==> src/rtl/pattern_generator_param_pkg.sv <==
// Shared encodings for the pattern generator: pixel modes, FSM states and a
// counter-width helper.
package pattern_pkg;

  typedef enum logic [2:0] {
    MODE_RAMP    = 3'd0,
    MODE_CONST   = 3'd1,
    MODE_ONES    = 3'd2,
    MODE_COUNT   = 3'd3,
    MODE_CHECKER = 3'd4
  } mode_e;

  typedef enum logic [1:0] {
    IDLE  = 2'd0,
    ARMED = 2'd1,
    LINE  = 2'd2
  } state_e;

  // Counter width for n states, never narrower than one bit.
  function automatic int unsigned clog2_min1(input int unsigned n);
    return (n <= 1) ? 1 : $clog2(n);
  endfunction

endpackage

==> src/rtl/pattern_generator_param_if.sv <==
// Sync/config/pixel bundle between the sync source, the generator and the sink.
//   master : sync source / pixel sink side (drives sync and configuration)
//   slave  : generator side (drives the registered pixel stream and markers)
interface pattern_generator_param_if #(
  parameter int unsigned DATA_W  = 12,
  parameter int unsigned DELTA_W = 2
);
  logic               f_sync;
  logic               sync;
  logic [2:0]         mode;
  logic [DATA_W-1:0]  const_val;
  logic [DELTA_W-1:0] x_delta;
  logic [DELTA_W-1:0] y_delta;
  logic               gray_en;
  logic [DATA_W-1:0]  pix_out;
  logic               valid;
  logic               sol;
  logic               eol;
  logic               eof;
  logic               busy;

  modport master (
    output f_sync, sync, mode, const_val, x_delta, y_delta, gray_en,
    input  pix_out, valid, sol, eol, eof, busy
  );

  modport slave (
    input  f_sync, sync, mode, const_val, x_delta, y_delta, gray_en,
    output pix_out, valid, sol, eol, eof, busy
  );
endinterface

==> src/rtl/pattern_generator_param_gray.sv <==
// Combinational binary-to-Gray converter placed in front of the pixel register.
//   bin    : binary value
//   gray_c : Gray-coded value (combinational)
module gray_encode #(
  parameter int unsigned W = 12
) (
  input  logic [W-1:0] bin,
  output logic [W-1:0] gray_c
);
  assign gray_c = bin ^ (bin >> 1);
endmodule

==> src/rtl/pattern_generator_param.sv <==
// Frame pattern generator: one pixel per clock over LINES x LINE_LEN pixels.
// f_sync arms a frame and captures the configuration, sync starts each line.
//   clk, rst : clock, asynchronous active-high reset
//   bus      : slave side of the sync/config/pixel bundle; all outputs registered
module pattern_generator_param
  import pattern_pkg::*;
#(
  parameter int unsigned DATA_W   = 12,
  parameter int unsigned LINE_LEN = 4096,
  parameter int unsigned LINES    = 32,
  parameter int unsigned DELTA_W  = 2
) (
  input  logic                  clk,
  input  logic                  rst,
  pattern_generator_param_if.slave bus
);

  localparam int unsigned        PIX_W     = clog2_min1(LINE_LEN);
  localparam int unsigned        LINE_W    = clog2_min1(LINES);
  localparam logic [PIX_W-1:0]   PIX_LAST  = PIX_W'(LINE_LEN - 1);
  localparam logic [LINE_W-1:0]  LINE_LAST = LINE_W'(LINES - 1);

  state_e              state;
  logic [PIX_W-1:0]    pix_idx;     // index of the next pixel to emit in LINE
  logic [LINE_W-1:0]   line_idx;
  logic [DATA_W-1:0]   line_base;
  logic [DATA_W-1:0]   frame_cnt;

  logic [2:0]          cfg_mode;
  logic [DATA_W-1:0]   cfg_const;
  logic [DELTA_W-1:0]  cfg_x;
  logic [DELTA_W-1:0]  cfg_y;
  logic                cfg_gray;

  logic [DATA_W-1:0]   pix_q;
  logic                valid_q;
  logic                sol_q;
  logic                eol_q;
  logic                eof_q;
  logic                busy_q;

  logic                start_c;
  logic                emit_c;
  logic [PIX_W-1:0]    cur_idx_c;
  logic                px_bit_c;
  logic                ln_bit_c;
  logic [DATA_W-1:0]   bin_c;
  logic [DATA_W-1:0]   gray_c;
  logic [DATA_W-1:0]   pix_c;

  // Line start / pixel emission qualifiers; f_sync overrides everything.
  always_comb begin
    start_c   = (state == ARMED) && bus.sync && !bus.f_sync;
    emit_c    = start_c || ((state == LINE) && !bus.f_sync);
    cur_idx_c = start_c ? '0 : pix_idx;
  end

  // Pixel value for the pixel being emitted this cycle.
  always_comb begin
    px_bit_c = 1'(cur_idx_c >> cfg_x);
    ln_bit_c = 1'(line_idx >> cfg_y);
    bin_c    = '0;
    case (cfg_mode)
      MODE_RAMP:    bin_c = line_base + DATA_W'(cur_idx_c) * DATA_W'(cfg_x);
      MODE_CONST:   bin_c = cfg_const;
      MODE_ONES:    bin_c = '1;
      MODE_COUNT:   bin_c = frame_cnt;
      MODE_CHECKER: bin_c = (px_bit_c ^ ln_bit_c) ? '1 : '0;
      default:      bin_c = '0;
    endcase
  end

  gray_encode #(.W(DATA_W)) u_gray (
    .bin    (bin_c),
    .gray_c (gray_c)
  );

  assign pix_c = cfg_gray ? gray_c : bin_c;

  // FSM, counters, configuration capture and output registers.
  always_ff @(posedge clk or posedge rst) begin
    if (rst) begin
      state     <= IDLE;
      pix_idx   <= '0;
      line_idx  <= '0;
      line_base <= '0;
      frame_cnt <= '0;
      cfg_mode  <= '0;
      cfg_const <= '0;
      cfg_x     <= '0;
      cfg_y     <= '0;
      cfg_gray  <= 1'b0;
      pix_q     <= '0;
      valid_q   <= 1'b0;
      sol_q     <= 1'b0;
      eol_q     <= 1'b0;
      eof_q     <= 1'b0;
      busy_q    <= 1'b0;
    end else begin
      pix_q   <= '0;
      valid_q <= 1'b0;
      sol_q   <= 1'b0;
      eol_q   <= 1'b0;
      eof_q   <= 1'b0;

      if (bus.f_sync) begin
        // Abort/arm: restart the frame with fresh configuration.
        state     <= ARMED;
        pix_idx   <= '0;
        line_idx  <= '0;
        line_base <= '0;
        frame_cnt <= '0;
        cfg_mode  <= bus.mode;
        cfg_const <= bus.const_val;
        cfg_x     <= bus.x_delta;
        cfg_y     <= bus.y_delta;
        cfg_gray  <= bus.gray_en;
        busy_q    <= 1'b1;
      end else begin
        case (state)
          IDLE: begin
            busy_q <= 1'b0;
          end
          ARMED: begin
            busy_q <= 1'b1;
            if (bus.sync) begin
              state   <= LINE;
              pix_idx <= PIX_W'(1);
            end
          end
          LINE: begin
            busy_q <= 1'b1;
            if (pix_idx == PIX_LAST) begin
              eol_q     <= 1'b1;
              pix_idx   <= '0;
              line_idx  <= line_idx + LINE_W'(1);
              line_base <= line_base + DATA_W'(cfg_y);
              if (line_idx == LINE_LAST) begin
                state <= IDLE;
                eof_q <= 1'b1;
              end else begin
                state <= ARMED;
              end
            end else begin
              pix_idx <= pix_idx + PIX_W'(1);
            end
          end
          default: begin
            state  <= IDLE;
            busy_q <= 1'b0;
          end
        endcase

        sol_q <= start_c;
        if (emit_c) begin
          valid_q   <= 1'b1;
          pix_q     <= pix_c;
          frame_cnt <= frame_cnt + DATA_W'(1);
        end
      end
    end
  end

  assign bus.pix_out = pix_q;
  assign bus.valid   = valid_q;
  assign bus.sol     = sol_q;
  assign bus.eol     = eol_q;
  assign bus.eof     = eof_q;
  assign bus.busy    = busy_q;

endmodule

==> src/flat_wrapper.sv <==
// flat-port wrapper written by rule: the top's interface ports become plain ports
module pattern_generator_param_flat import pattern_pkg::*;
#(
  parameter int unsigned DATA_W   = 12,
  parameter int unsigned LINE_LEN = 4096,
  parameter int unsigned LINES    = 32,
  parameter int unsigned DELTA_W  = 2
)
  (clk, rst, bus_f_sync, bus_sync, bus_mode, bus_const_val, bus_x_delta, bus_y_delta, bus_gray_en, bus_pix_out, bus_valid, bus_sol, bus_eol, bus_eof, bus_busy);
  pattern_generator_param_if #(.DATA_W(DATA_W), .DELTA_W(DELTA_W)) bus_i ();
  input  logic clk;
  input  logic rst;
  input wire logic [$bits(bus_i.f_sync)-1:0] bus_f_sync;
  input wire logic [$bits(bus_i.sync)-1:0] bus_sync;
  input wire logic [$bits(bus_i.mode)-1:0] bus_mode;
  input wire logic [$bits(bus_i.const_val)-1:0] bus_const_val;
  input wire logic [$bits(bus_i.x_delta)-1:0] bus_x_delta;
  input wire logic [$bits(bus_i.y_delta)-1:0] bus_y_delta;
  input wire logic [$bits(bus_i.gray_en)-1:0] bus_gray_en;
  output wire logic [$bits(bus_i.pix_out)-1:0] bus_pix_out;
  output wire logic [$bits(bus_i.valid)-1:0] bus_valid;
  output wire logic [$bits(bus_i.sol)-1:0] bus_sol;
  output wire logic [$bits(bus_i.eol)-1:0] bus_eol;
  output wire logic [$bits(bus_i.eof)-1:0] bus_eof;
  output wire logic [$bits(bus_i.busy)-1:0] bus_busy;
  assign bus_i.f_sync = bus_f_sync;
  assign bus_i.sync = bus_sync;
  assign bus_i.mode = bus_mode;
  assign bus_i.const_val = bus_const_val;
  assign bus_i.x_delta = bus_x_delta;
  assign bus_i.y_delta = bus_y_delta;
  assign bus_i.gray_en = bus_gray_en;
  assign bus_pix_out = bus_i.pix_out;
  assign bus_valid = bus_i.valid;
  assign bus_sol = bus_i.sol;
  assign bus_eol = bus_i.eol;
  assign bus_eof = bus_i.eof;
  assign bus_busy = bus_i.busy;
  pattern_generator_param #(.DATA_W(DATA_W), .LINE_LEN(LINE_LEN), .LINES(LINES), .DELTA_W(DELTA_W)) u_core (.clk(clk), .rst(rst), .bus(bus_i));
endmodule
==> config.mk <==
export PLATFORM = asap7
export DESIGN_NAME = pattern_generator_param_flat
export DESIGN_NICKNAME = d
export VERILOG_FILES = /design/src/rtl/pattern_generator_param_pkg.sv /design/src/rtl/pattern_generator_param_if.sv /design/src/rtl/pattern_generator_param_gray.sv /design/src/rtl/pattern_generator_param.sv /design/src/flat_wrapper.sv
export SDC_FILE = /design/constraint.sdc
export NUM_CORES = 1
export LEC_CHECK = 0
export BUFFER_PORTS_ARGS = -buffer_cell BUFx2_ASAP7_75t_R
export CORE_MARGIN = 1
export CORE_UTILIZATION = 50
export CORNER = TC
export CTS_CLUSTER_DIAMETER = 20
export DETAILED_ROUTE_END_ITERATION = 8
export GPL_TIMING_DRIVEN = 0
export PLACE_DENSITY_LB_ADDON = 0.25
export RECOVER_POWER = 25
export SETUP_SLACK_MARGIN = 5.0
export SLEW_MARGIN = 15
export SYNTH_ARGS = -nofsm -noshare
export SYNTH_HDL_FRONTEND = slang
export SYNTH_HIERARCHICAL = 1
export SYNTH_MINIMUM_KEEP_SIZE = 0
export SYNTH_SLANG_ARGS = --single-unit
==> constraint.sdc <==
# times in ps, capacitances in fF
create_clock -name clk -period 650 [get_ports clk]
set_input_delay 32.5 -clock clk [delete_from_list [all_inputs] [get_ports clk]]
set_output_delay 32.5 -clock clk [all_outputs]
set_load 1 [all_outputs]
# [Word-level counts from Yosys, hierarchy flattened]
# Index checks and enable logic that the tools add are counted.
[classes] add_sub_neg=5 n_mul=1 n_eq_ne=11 shifts=2 muxes=35 bitwise=2 n_reduce_logical=15
[op_table] op="$mux 12" count=13
[op_table] op="$pmux 12 s5" count=1
[op_table] op="$add 12x1->12 const B" count=2
[op_table] op="$pmux 12 s2" count=1
[op_table] op="$mux 5" count=3
[op_table] op="$mux 1" count=13
[op_table] op="$add 12x12->12" count=1
[op_table] op="$add 12x2->12" count=1
[op_table] op="$eq 12x12->1 const B" count=1
[op_table] op="$mul 12x2->12" count=1
[op_table] op="$shr 12x2->1" count=1
[op_table] op="$xor 12x11->12" count=1
[op_table] op="$eq 3x2->1 const B" count=2
[op_table] op="$mux 2" count=3
[op_table] op="$ne 3x3->1 const B" count=2
[op_table] op="$pmux 2 s3" count=1
[op_table] op="$reduce_bool 2->1" count=3
[op_table] op="$add 5x1->5 const B" count=1
[op_table] op="$eq 5x5->1 const B" count=1
[op_table] op="$shr 5x2->1" count=1
[op_table] op="$reduce_and 2->1" count=2
[op_table] op="$eq 3x1->1 const B" count=1
[op_table] op="$eq 3x3->1 const B" count=1
[op_table] op="$logic_and 1x1->1" count=3
[op_table] op="11 further kinds" count=11
[totals] register_bits=80 inputBits=24 out_inout_bits=17 elab_cells=87

# [Depth between registers and ports, before layout]
# Gate-level depths: netlist (run 1).
[logic_depth] depth_word=12 ltp_mapped=22

# [Cells and area by module]
# Netlist (run 1), hierarchy kept.
[by_module_without_submodules] mod="pattern_generator_param" n_inst=1 cells_per_inst=591 area_each_um2=81.531
[by_module_without_submodules] mod="gray_encode" n_inst=1 cells_per_inst=12 area_each_um2=1.997

# [Worst setup path after synthesis (run 1)]
# No wires, ideal clock.
[synth_path] kind="flip-flop to flip-flop" from="register u_core.state[0]" to="register u_core.pix_q[10], in the netlist u_core/bus.pix_out[10]" setup_ps=8.3 t_arrival_ps=645.6 required_ps=641.7 setup_slack_ps=-3.9 stages_incl_launch_ff=21 n_path_buf=4 synth_period_minus_slack_ps=653.9 cell_sequence="DFFASRHQNx1 > OR4x1 > BUFx6f > INVx5 > BUFx12f > BUFx12f > OR2x2 > BUFx2 > NOR2x1 > FAx1 > OA21x2 > OA21x2 > OA21x2 > OA33x2 > OA21x2 > AO21x1 > AND2x2 > OR4x2 > XOR2x1 > OA21x2 > OA21x2"
[synth_between] elab_chain_len=12 word_cells_on_any_way=17 cone_classes="add/sub: 1; mul: 1; eq/ne: 2; shift: 1; mux: 6; bitwise: 2; reduce/logical: 4"
[synth_lines] item="start: declaration" line="pattern_generator_param.sv:23" source="state_e state;"
[synth_lines] item="start signal: assignment" line="pattern_generator_param.sv:83" source="state <= IDLE;"
[synth_lines] item="start signal: assignment" line="pattern_generator_param.sv:108" source="state <= ARMED;"
[synth_lines] item="start signal: assignment" line="pattern_generator_param.sv:127" source="state <= LINE;"
[synth_lines] item="$eq 2x1->1 *" line="pattern_generator_param.sv:53" source="start_c = (state == ARMED) && bus.sync && !bus.f_sync;"
[synth_lines] item="$logic_and 1x1->1 * (2 in series)" line="pattern_generator_param.sv:53"
[synth_lines] item="$mux 12 *" line="pattern_generator_param.sv:55" source="cur_idx_c = start_c ? '0 : pix_idx;"
[synth_lines] item="branches (longest 3 deep; another with $mul 12x2->12)"
[synth_lines] item="$pmux 12 s5 *" line="pattern_generator_param.sv:63" source="case (cfg_mode)"
[synth_lines] item="via u_core.bin_c[11]" line="pattern_generator_param.sv:47" source="logic [DATA_W-1:0] bin_c;"
[synth_lines] item="$xor 12x11->12 *" line="pattern_generator_param_gray.sv:10" source="assign gray_c = bin ^ (bin >> 1);"
[synth_lines] item="via u_core.gray_c[10]" line="pattern_generator_param.sv:48" source="logic [DATA_W-1:0] gray_c;"
[synth_lines] item="$mux 12 *" line="pattern_generator_param.sv:78" source="assign pix_c = cfg_gray ? gray_c : bin_c;"
[synth_lines] item="$mux 12 *" line="pattern_generator_param.sv:155" source="if (emit_c) begin"
[synth_lines] item="$mux 12 *" line="pattern_generator_param.sv:106" source="if (bus.f_sync) begin"
[synth_lines] item="end signal: assignment" line="pattern_generator_param.sv:157" source="pix_q <= pix_c;"
[synth_lines] item="end: declaration" line="pattern_generator_param.sv:35" source="logic [DATA_W-1:0] pix_q;"
# Mark *: on every way through the listed nets, which the timed path passes.
# A chain may end at the register's enable or synchronous reset.

# [Worst setup path after layout (run 1)]
[layout_path] from="register u_core.state[1]" to="register u_core.pix_q[10], in the netlist u_core/bus.pix_out[10]"
# Same word-level chain as after synthesis.

==> results of run 1 <==
routing by layer:
layer / vias to the layer above / global-route usage
M7: - / 0
M5: 0 / 0.0192
M4: 39 / 0.0200
M1: 2291 / -
M6: 0 / 0
M2: 3351 / 0.192
M3: 308 / 0.196
where the power goes:
group	switching, mW	internal (mW)	total, mW	leakage [nW]
registers	0.00503	0.0993	0.104	12.4
logic	0.0362	0.0328	0.0691	66.7
clock network	0.0546	0.0431	0.0977	2.26
total	0.0959	0.175	0.271	81.4
registers in the layout, summed over array words and instances (netlist names), 2 cells and up:
signal and cells:
u_core/cfg_x 2, u_core/cfg_y 2, u_core/state 2, u_core/line_idx 5, u_core/pix_idx 12, u_core/bus.pix_out 12, u_core/line_base 12, u_core/frame_cnt 12
u_core/cfg_const 12, u_core/cfg_mode 3
worst min-delay path: cells and delay by family:
kind | cells | cell delay, ps
AOI/OAI and AO/OA | 1 | 22
buffers and inverters | 2 | 32
layout make-up:
cell class | count | area [um^2]
flip-flops and latches | 80 | 30.3
repair buffers | 99 | 7.49
tie cells | 80 | 3.50
well taps | 94 | 2.74
clock inverters | 4 | 0.612
fillers | 854 | 63.7
clock buffers | 12 | 1.40
inverters | 60 | 2.70
multi-input cells | 419 | 46.9
plain buffers | 42 | 3.70
what timing repair did:
item,CTS,global route
hold buffers,33,10
endpoints found under the hold margin,37,10
gates cloned,0,0
setup endpoints to repair,4,4
pin swaps,6,5
setup buffers,10,5
resized for setup,3,3
how the worst max path moves through the flow:
| stage | cells past startpoint | slack (ps) | to |
|---|---|---|---|
| floorplan | 20 | 5 | u_core/bus.pix_out[9]$_DFF_PP0_ |
| global placement | 20 | -29 | u_core/bus.pix_out[9]$_DFF_PP0_ |
| detailed placement | 20 | -33 | u_core/bus.pix_out[9]$_DFF_PP0_ |
| CTS | 20 | 7 | u_core/bus.pix_out[10]$_DFF_PP0_ |
| global route | 21 | 3 | u_core/bus.pix_out[10]$_DFF_PP0_ |
| finish | 20 | 21 | u_core/bus.pix_out[10]$_DFF_PP0_ |
logic make-up (layout without fill, tap and decap cells):
group	Yosys count	in the layout
AND/OR/NAND/NOR	229	229
adder cells (fa/ha/maj)	13	13
XOR/XNOR	48	48
AO/OA/AOI/OAI	129	129
buffers and inverters	103	217
flip-flops	80	80
other	1	80
layout by cell type (no fill, tap or decap), types with 2 or more instances in the layout:
cell type	synthesis	final
OR3x1	41	41
NOR3x1	4	4
BUFx6f	3	4
BUFx2	37	119
OR4x1	15	15
NOR2x1	25	24
AOI211x1	4	4
OA21x2	47	47
AND3x1	21	21
OA211x2	12	12
AO31x2	3	3
AO211x2	2	2
FAx1	8	8
AO21x1	22	21
XOR2x2	13	13
AO221x1	8	8
AND2x2	27	27
BUFx3	1	17
XOR2x1	11	11
BUFx10	0	2
DFFASRHQNx1	80	80
BUFx12f	2	2
AOI21x1	6	6
INVx1	59	58
INVx5	1	2
OAI22x1	12	12
XNOR2x2	23	23
BUFx4	0	9
AND4x1	6	6
OR2x2	30	29
TIEHIx1	1	80
NAND3x1	3	3
OR5x1	7	7
MAJx2	5	5
OAI21x1	9	9
NAND2x1	48	48
==> summary.txt, run 1 <==
Most frequent CP cell = OA21x2
Hold depth = 3
Fmax = 1.59 GHz
Crit path kind = reg -> reg
Highest net fanout along the worst path = 10
Hold/Removal Path Class = in -> reg
Max Clock Skew = 6.37 ps
Clock root buffer = BUFx4
Max layer used = M5
Setup_tns = 0 ps
Slowest-stage cell, CP = FAx1
RR Startpoint = u_core/state[1]$_DFFE_PP0P_
DRT antenna net count = 0
DR iter-0 viols = 116
First-pass GRT wire length = 2580 um
Mapped Cells = 603
Top_reg_cell synth = DFFASRHQNx1
Non-Filler Instances = 890
M3 Routed Length = 870 um
Synth warnings = 34
Worst vdd ir = 1000 uV
Rows = 47
Routed wire length = 1600 um
CP Capture Type = flip-flop
Wl on M2 = 573 um
Largest net degree at the start of global routing = 39
Reg-to-Reg End = u_core/bus.pix_out[10]$_DFF_PP0_
Overflow after GRT = 0
Placed Cells = 817
Simple-gate share of the synthesized area = 0.255
Mapped cell area = 83.5 um^2
Die Area = 223 um^2
Worst hold slack = 5.44 ps
Port buffer count = 39
Data required time of the worst path = 697 ps
Pwr Total = 0.271 mW
Cell with the most instances after synthesis = DFFASRHQNx1
Unrepaired setup endpoints after global routing = true
Final Hold Violating Endpoints = 0
Combinational family with the most area after synthesis = simple AND/OR/NAND/NOR gates
Dpl hpwl = 1260 um
H-tree depth = 3
Vias in the first global route = 5,490
Max stage delay on crit path = 79 ps
Leak pwr = 81.4 nW
Status = finished clean
Final period util = 0.967
Yosys reg bits = 80
Clk pin slew, worst setup/hold paths = 26 ps
Antenna Cells = 0
RD Place Congestion = 0.539
Drt first pass iters = 4
Placed inst area = 93.2 um^2
Worst Setup Start Kind = flip-flop
R2R setup slack = 21 ps
Xor/xnor cell area share of the yosys netlist = 0.0943
Starting density of the core = 0.512
Vias = 5,989
Fraction of the mapped netlist area in compound gates = 0.183
Die Span Y = 14.9 um
Drt drc = 0
Worst slew pin tran = 175 ps
Relative slew slack = 0.453
Hold_sp = bus_x_delta[0]
Area leader, netlist = DFFASRHQNx1
Synthesized area per cell = 0.139 um^2
Critical path origin = u_core/state[1]$_DFFE_PP0P_
Worst slack at placement = -32.8 ps
PD cells = 2730 nW/um^2
Final count of negative-setup-slack endpoints = 0
Core area = 163 um^2
Top cell family by delay on the critical path = simple AND/OR/NAND/NOR gates
Latest clock arrival within the worst-skew pair = 67 ps
Final min period = 629 ps
# IOs = 41
Wire length on M4 = 127 um
Top area cells in the synthesized netlist = DFFASRHQNx1 36%, OA21x2 5.7%, NAND2x1 5.0%
Vias per inst = 6.73
Area Growth Syn to Fin = 19.0%
Die width = 14.9 um
Pins Over Slew Limit = 0
FFs w/ async S/R, synth = 1.00
Worst EP arrival = 676 ps
Clock Sinks = 80
Adder-cell share of the synthesized area = 0.0274
Buf+Inv Stages, Crit Path = 6
Worst Hold Path EP = u_core/cfg_x[0]$_DFFE_PP0P_
Final net count = 823
Final setup margin = 21.3 ps
Post-synth top area share = 0.363
Max-cap viol count = 0
Crit path cell chain = INVx2 -> OR4x1 -> BUFx6f -> INVx5 -> BUFx12f -> BUFx12f -> OR2x6 -> NOR2x1 -> FAx1 -> BUFx3 -> AND2x2 -> OA21x2 -> OA33x2 -> OA21x2 -> AO21x1 -> AND2x2 -> OR4x2 -> XOR2x1 -> OA21x2 -> OA21x2
DR WL/cell = 1.80 um
Clk buf depth = 2
CTS tree = done
Top cells by count, synth = 80 x DFFASRHQNx1, 59 x INVx1, 48 x NAND2x1, 47 x OA21x2, 41 x OR3x1
Ratio of cells with drive above 1 in the final layout = 0.412
Sequential share of the synthesized area = 0.363
Design Area, Final = 99.4 um^2
Core Util, Final = 0.609
GRT Util Overall = 0.0884
Worst r2r path cells = 20
Synth cell types = 41
TritonCTS buffer count = 9
No activity file was read; power rests on OpenSTA's default activity.
==> inputs of run 2 (changes only) <==
- CORE_UTILIZATION: 50 -> 35
==> run 2 against run 1 <==
  * Die area increased by 37%
  * Via count up 0.40%
  * Maximum frequency hardly changed
  * Critical endpoint unchanged
  * Largest cell class unchanged
==> summary.txt, run 2 (same netlist as run 1, synthesis figures left out) <==
Status = finished clean
Commonest non-fill, non-tap cell in the layout = BUFx2
Clk pin slew, worst setup/hold paths = 25 ps (about the same)
Fmax = 1.59 GHz (about the same)
Highest net fanout along the worst path = 10 (unchanged)
Final period util = 0.966 (about the same)
TritonCTS buffer count = 9 (unchanged)
Clock root buffer = BUFx4
Overflow after GRT = 0 (unchanged)
Area Growth Syn to Fin = 20.8%
Buf+Inv Stages, Crit Path = 6 (unchanged)
Vias = 6,013 (+0.40%)
Antenna Cells = 0 (unchanged)
Crit path cell chain = INVx2 -> OR4x1 -> BUFx6f -> INVx5 -> BUFx12f -> BUFx12f -> OR2x6 -> NOR2x2 -> FAx1 -> BUFx3 -> NOR2x1 -> OA211x2 -> OR3x1 -> OR3x1 -> AO21x2 -> AO221x1 -> AND4x1 -> OR3x1 -> XOR2x1 -> OA21x2 -> OA21x2
Final count of negative-setup-slack endpoints = 0 (unchanged)
Relative slew slack = 0.501 (+0.0477)
Worst EP arrival = 677 ps (about the same)
Vias per inst = 6.56 (-2.6%)
Worst hold slack = 6.64 ps (+1.20 ps)
DR WL/cell = 1.87 um (+4.0%)
Wl on M2 = 670 um (+17%)
PD cells = 2780 nW/um^2 (+2.0%)
CP Capture Type = flip-flop
Core Util, Final = 0.434 (-0.176)
Commonest non-fill, non-tap cells in the layout = 119 x BUFx2, 80 x DFFASRHQNx1, 80 x TIEHIx1, 58 x INVx1, 48 x NAND2x1
Worst Setup Start Kind = flip-flop
RD Place Congestion = 0.552 (+2.4%)
Worst vdd ir = 1280 uV (+28%)
Largest net degree at the start of global routing = 35 (-10%)
Clock Sinks = 80 (unchanged)
Core area = 233 um^2 (+43%)
Die width = 17.4 um (+17%)
Routed wire length = 1720 um (+7.2%)
Max Clock Skew = 5.94 ps (-0.428 ps)
Vias in the first global route = 5,493 (+0.055%)
Drt first pass iters = 4 (unchanged)
Max-cap viol count = 0 (unchanged)
Worst slew pin tran = 160 ps (-15.3 ps)
Leak pwr = 83.3 nW (+2.4%)
Final min period = 628 ps (-0.530 ps)
M3 Routed Length = 889 um (+2.2%)
Port buffer count = 39 (unchanged)
Die Area = 304 um^2 (+37%)
# IOs = 41 (unchanged)
Slowest-stage cell, CP = DFFASRHQNx1
Rows = 56 (+19%)
First-pass GRT wire length = 2710 um (+5.1%)
Top cell family by delay on the critical path = simple AND/OR/NAND/NOR gates
Unrepaired setup endpoints after global routing = false
Data required time of the worst path = 699 ps (+2 ps)
Crit path kind = reg -> reg
Max stage delay on crit path = 67 ps (-11 ps)
DRT antenna net count = 0 (unchanged)
H-tree depth = 3 (unchanged)
Drt drc = 0 (unchanged)
CTS tree = done
Ratio of cells with drive above 1 in the final layout = 0.420 (+0.00782)
Hold/Removal Path Class = in -> reg
Final Hold Violating Endpoints = 0 (unchanged)
DR iter-0 viols = 120 (+3.4%)
Pins Over Slew Limit = 0 (unchanged)
Die Span Y = 17.4 um (+17%)
GRT Util Overall = 0.0691 (-0.0194)
Dpl hpwl = 1320 um (+5.2%)
Starting density of the core = 0.359 (-0.153)
Latest clock arrival within the worst-skew pair = 67 ps (about the same)
Clk buf depth = 2 (unchanged)
Final net count = 832 (+1.1%)
Most frequent CP cell = OR3x1
Wire length on M4 = 124 um (-2.4%)
==> run 2: area by class of cell <==
cell class	instances	area, um^2
Fill cell	1161	132
Multi-Input combinational cell	419	46.9
Sequential cell	80	30.3
Timing Repair Buffer	108	8.46
Buffer	42	3.70
Tie cell	80	3.50
Tap cell	112	3.27
Inverter	60	2.70
Clock buffer	14	1.78
Clock inverter	2	0.204
==> run 2: metal layers <==
metal / vias to the layer above / GRT usage
M1: 2320 / -
M2: 3391 / 0.160
M3: 270 / 0.144
M4: 30 / 0.0169
M5: 2 / 0.0151
M6: 0 / 0
M7: - / 0
==> run 2: per-stage QoR <==
stage / instances / setup TNS, ps / worst slack, ps / instance area, um^2 / total power, mW
after floorplan: 682 / 0 / 5.44 / 87.0 / 0.160
after global placement: 833 / -110 / -30.3 / 93.1 / 0.170
after detailed placement: 835 / -123 / -33.7 / 93.8 / 0.172
after CTS: 892 / 0 / 9.74 / 99.0 / 0.281
after global routing: 917 / 0 / 4.58 / 101 / 0.291
final: 917 / 0 / 21.8 / 101 / 0.281
==> run 2: tightest hold or removal path: stages <==
cell,delay [ps]
BUFx2,15
BUFx2,18
OA21x2,22
==> run 2: final timing paths <==
check | start | slack, ps | cells past startpoint | endpoint
worst max-delay path | u_core/state[1]$_DFFE_PP0P_ | 22 | 21 | u_core/bus.pix_out[10]$_DFF_PP0_
worst min-delay path | bus_x_delta[1] | 7 | 3 | u_core/cfg_x[1]$_DFFE_PP0P_
worst max register to register | u_core/state[1]$_DFFE_PP0P_ | 22 | 21 | u_core/bus.pix_out[10]$_DFF_PP0_
worst min register to register | u_core/pix_idx[11]$_DFFE_PP0P_ | 63 | 1 | u_core/pix_idx[11]$_DFFE_PP0P_
max in group asynchronous | rst | 413 | 6 | u_core/bus.valid$_DFF_PP0_
min in group asynchronous | rst | 33 | 4 | u_core/line_idx[1]$_DFFE_PP0P_
==> run 2: power by group <==
part / total (mW) / internal [mW] / switching [mW]
Sequential: 0.104 / 0.0993 / 0.00498
Combinational: 0.0714 / 0.0343 / 0.0370
Clock: 0.105 / 0.0526 / 0.0525
==> run 2: timing repair <==
item                                    in CTS  in global routing
cloned                                       0                  0
pin swaps                                    7                 10
endpoints found under the setup margin       5                  4
hold buffers                                34                 10
setup buffers                                8                 15
gates resized for setup                      4                  3
hold endpoints to repair                    42                 10
==> inputs of run 3 (changes only) <==
- CAP_MARGIN: not set -> 15
- PLACE_DENSITY_LB_ADDON: 0.25 -> not set
==> run 3 against run 2 <==
  * Cell area is 0.94% lower
  * Worst setup slack better by 3.2 ps
  * Global-route usage is 0.17 points lower
  * Critical path depth stayed put
  * Clock-buffer cell count is 4 lower
  * Worst hold slack worse by 0.89 ps
  * Wire length is 3.2% lower
  * Via count is 3.0% lower
  * Clock skew is 0.14 ps higher
  * Combinational power is 2.9% lower
  * Total power is 6.0% lower
==> summary.txt, run 3 (same netlist as run 1, synthesis figures left out) <==
Crit path cell chain = INVx2 -> OR4x1 -> BUFx6f -> INVx5 -> BUFx12f -> BUFx12f -> OR2x6 -> NOR2x1 -> FAx1 -> BUFx3 -> XOR2x2 -> AND2x2 -> NAND3x1 -> AO211x2 -> OA211x2 -> XOR2x2 -> AO221x1 -> BUFx6f -> XOR2x1 -> OA21x2 -> OA21x2
Commonest non-fill, non-tap cells in the layout = 120 x BUFx2, 80 x DFFASRHQNx1, 80 x TIEHIx1, 58 x INVx1, 48 x NAND2x1
H-tree depth = 3 (unchanged)
Final period util = 0.961 (-0.00498)
Pwr Total = 0.264 mW (-6.0%)
Crit path kind = reg -> reg
Final min period = 625 ps (-3.24 ps)
Drt first pass iters = 3 (-1)
Dpl hpwl = 1250 um (-5.7%)
# IOs = 41 (unchanged)
Vias in the first global route = 5,281 (-3.9%)
Placed inst area = 93.9 um^2 (+0.12%)
Worst r2r path cells = 21 (unchanged)
DR iter-0 viols = 122 (+1.7%)
Relative slew slack = 0.439 (-0.0612)
Non-Filler Instances = 911 (-0.65%)
Ratio of cells with drive above 1 in the final layout = 0.414 (-0.00561)
Hold depth = 3 (unchanged)
Overflow after GRT = 0 (unchanged)
DRT antenna net count = 0 (unchanged)
Max-cap viol count = 0 (unchanged)
Placed Cells = 835 (unchanged)
PD cells = 2640 nW/um^2 (-5.1%)
Max Clock Skew = 6.08 ps (+0.144 ps)
Port buffer count = 39 (unchanged)
Largest net degree at the start of global routing = 40 (+14%)
Commonest non-fill, non-tap cell in the layout = BUFx2
Worst Setup Start Kind = flip-flop
Clock Sinks = 80 (unchanged)
Die Span Y = 17.4 um (unchanged)
Design Area, Final = 99.9 um^2 (-0.94%)
Max stage delay on crit path = 66 ps (-2 ps)
Die width = 17.4 um (unchanged)
Starting density of the core = 0.359 (unchanged)
GRT Util Overall = 0.0674 (-0.00168)
Clk buf depth = 2 (unchanged)
RD Place Congestion = 0.560 (+1.6%)
Worst vdd ir = 1070 uV (-16%)
CP Capture Type = flip-flop
Highest net fanout along the worst path = 10 (unchanged)
Core area = 233 um^2 (unchanged)
CTS tree = done
Fmax = 1.60 GHz (+0.52%)
Unrepaired setup endpoints after global routing = false
Antenna Cells = 0 (unchanged)
Rows = 56 (unchanged)
Worst hold slack = 5.75 ps (-0.891 ps)
TritonCTS buffer count = 9 (unchanged)
Pins Over Slew Limit = 0 (unchanged)
Clock root buffer = BUFx4
Slowest-stage cell, CP = DFFASRHQNx1
Final Hold Violating Endpoints = 0 (unchanged)
Data required time of the worst path = 700 ps (about the same)
First-pass GRT wire length = 2630 um (-3.2%)
Clk pin slew, worst setup/hold paths = 28 ps (+3 ps)
DR WL/cell = 1.83 um (-2.6%)
Vias per inst = 6.40 (-2.4%)
Routed wire length = 1660 um (-3.2%)
Die Area = 304 um^2 (unchanged)
Area Growth Syn to Fin = 19.6%
Hold/Removal Path Class = in -> reg
Status = finished clean
Worst EP arrival = 675 ps (-2 ps)
Latest clock arrival within the worst-skew pair = 67 ps (about the same)
Worst slew pin tran = 179 ps (+19.6 ps)
Final net count = 826 (-0.72%)
Final count of negative-setup-slack endpoints = 0 (unchanged)
Drt drc = 0 (unchanged)
Leak pwr = 81.4 nW (-2.3%)
Setup_tns = 0 ps (unchanged)
Vias = 5,833 (-3.0%)
[run 3: changes by cell type in the layout (fill, tap and decap cells not counted)]
cell,delta
BUFx10,-3
BUFx16f,-1
BUFx2,+1
BUFx3,-8
BUFx6f,+1
CKINVDCx6p67,+1
INVx3,+4
INVx6,-1
NOR2x1,+1
NOR2x2,-1
[run 3: area by class of cell]
| cell class | instances | area (um^2) |
|---|---|---|
| plain buffers | 42 | 3.70 |
| flip-flops and latches | 80 | 30.3 |
| repair buffers | 102 | 7.73 |
| well taps | 112 | 3.27 |
| clock buffers | 10 | 1.09 |
| multi-input cells | 419 | 46.9 |
| clock inverters | 6 | 0.729 |
| fillers | 1188 | 133 |
| tie cells | 80 | 3.50 |
| inverters | 60 | 2.70 |
[run 3: worst max-delay path: cells and delay by family (launching register included)]
kind                       cells  cell delay (ps)
buffers and inverters          7              135
adders and majority gates      1               49
and+or+nand+nor                5              119
AOI/OAI and AO/OA              5              136
DFF                            1               66
xor gates and xnor gates       3               97
[run 3: metal layers]
layer,global-route usage,wire [um],up-vias
M1,-,-,2299
M2,0.161,698,3277
M3,0.134,822,229
M4,0.0180,108,28
M5,0.0160,34,0
M6,0,0,0
M7,0,0,-
[run 3: timing repair]
item | CTS | global route
resized for setup | 3 | 3
setup buffers | 9 | 7
endpoints found under the setup margin | 4 | 4
endpoints found under the hold margin | 105 | 10
pin swaps | 6 | 6
gates cloned | 0 | 0
hold buffers | 35 | 10
[run 3: power by group]
group | switching, mW | internal (mW) | leakage (nW) | total [mW]
clock | 0.0558 | 0.0348 | 1.90 | 0.0906
combinational | 0.0364 | 0.0328 | 67.1 | 0.0693
sequential | 0.00488 | 0.0992 | 12.4 | 0.104
[run 3: final timing paths]
path / slack, ps / from / end
setup / recovery: 25 / u_core/state[1]$_DFFE_PP0P_ / u_core/bus.pix_out[9]$_DFF_PP0_
hold / removal: 6 / bus_x_delta[1] / u_core/cfg_x[1]$_DFFE_PP0P_
setup reg to reg: 25 / u_core/state[1]$_DFFE_PP0P_ / u_core/bus.pix_out[9]$_DFF_PP0_
hold reg to reg: 62 / u_core/pix_idx[11]$_DFFE_PP0P_ / u_core/pix_idx[11]$_DFFE_PP0P_
max in group asynchronous: 544 / rst / u_core/bus.valid$_DFF_PP0_
min in group asynchronous: 21 / rst / u_core/line_idx[1]$_DFFE_PP0P_
[run 3: metrics by stage]
stage               worst slack [ps]   util
finish                          25.0  0.429
global route                    5.51  0.429
CTS                             11.8  0.426
detailed placement             -33.2  0.403
global placement               -31.2  0.400
floorplan                       5.44      -
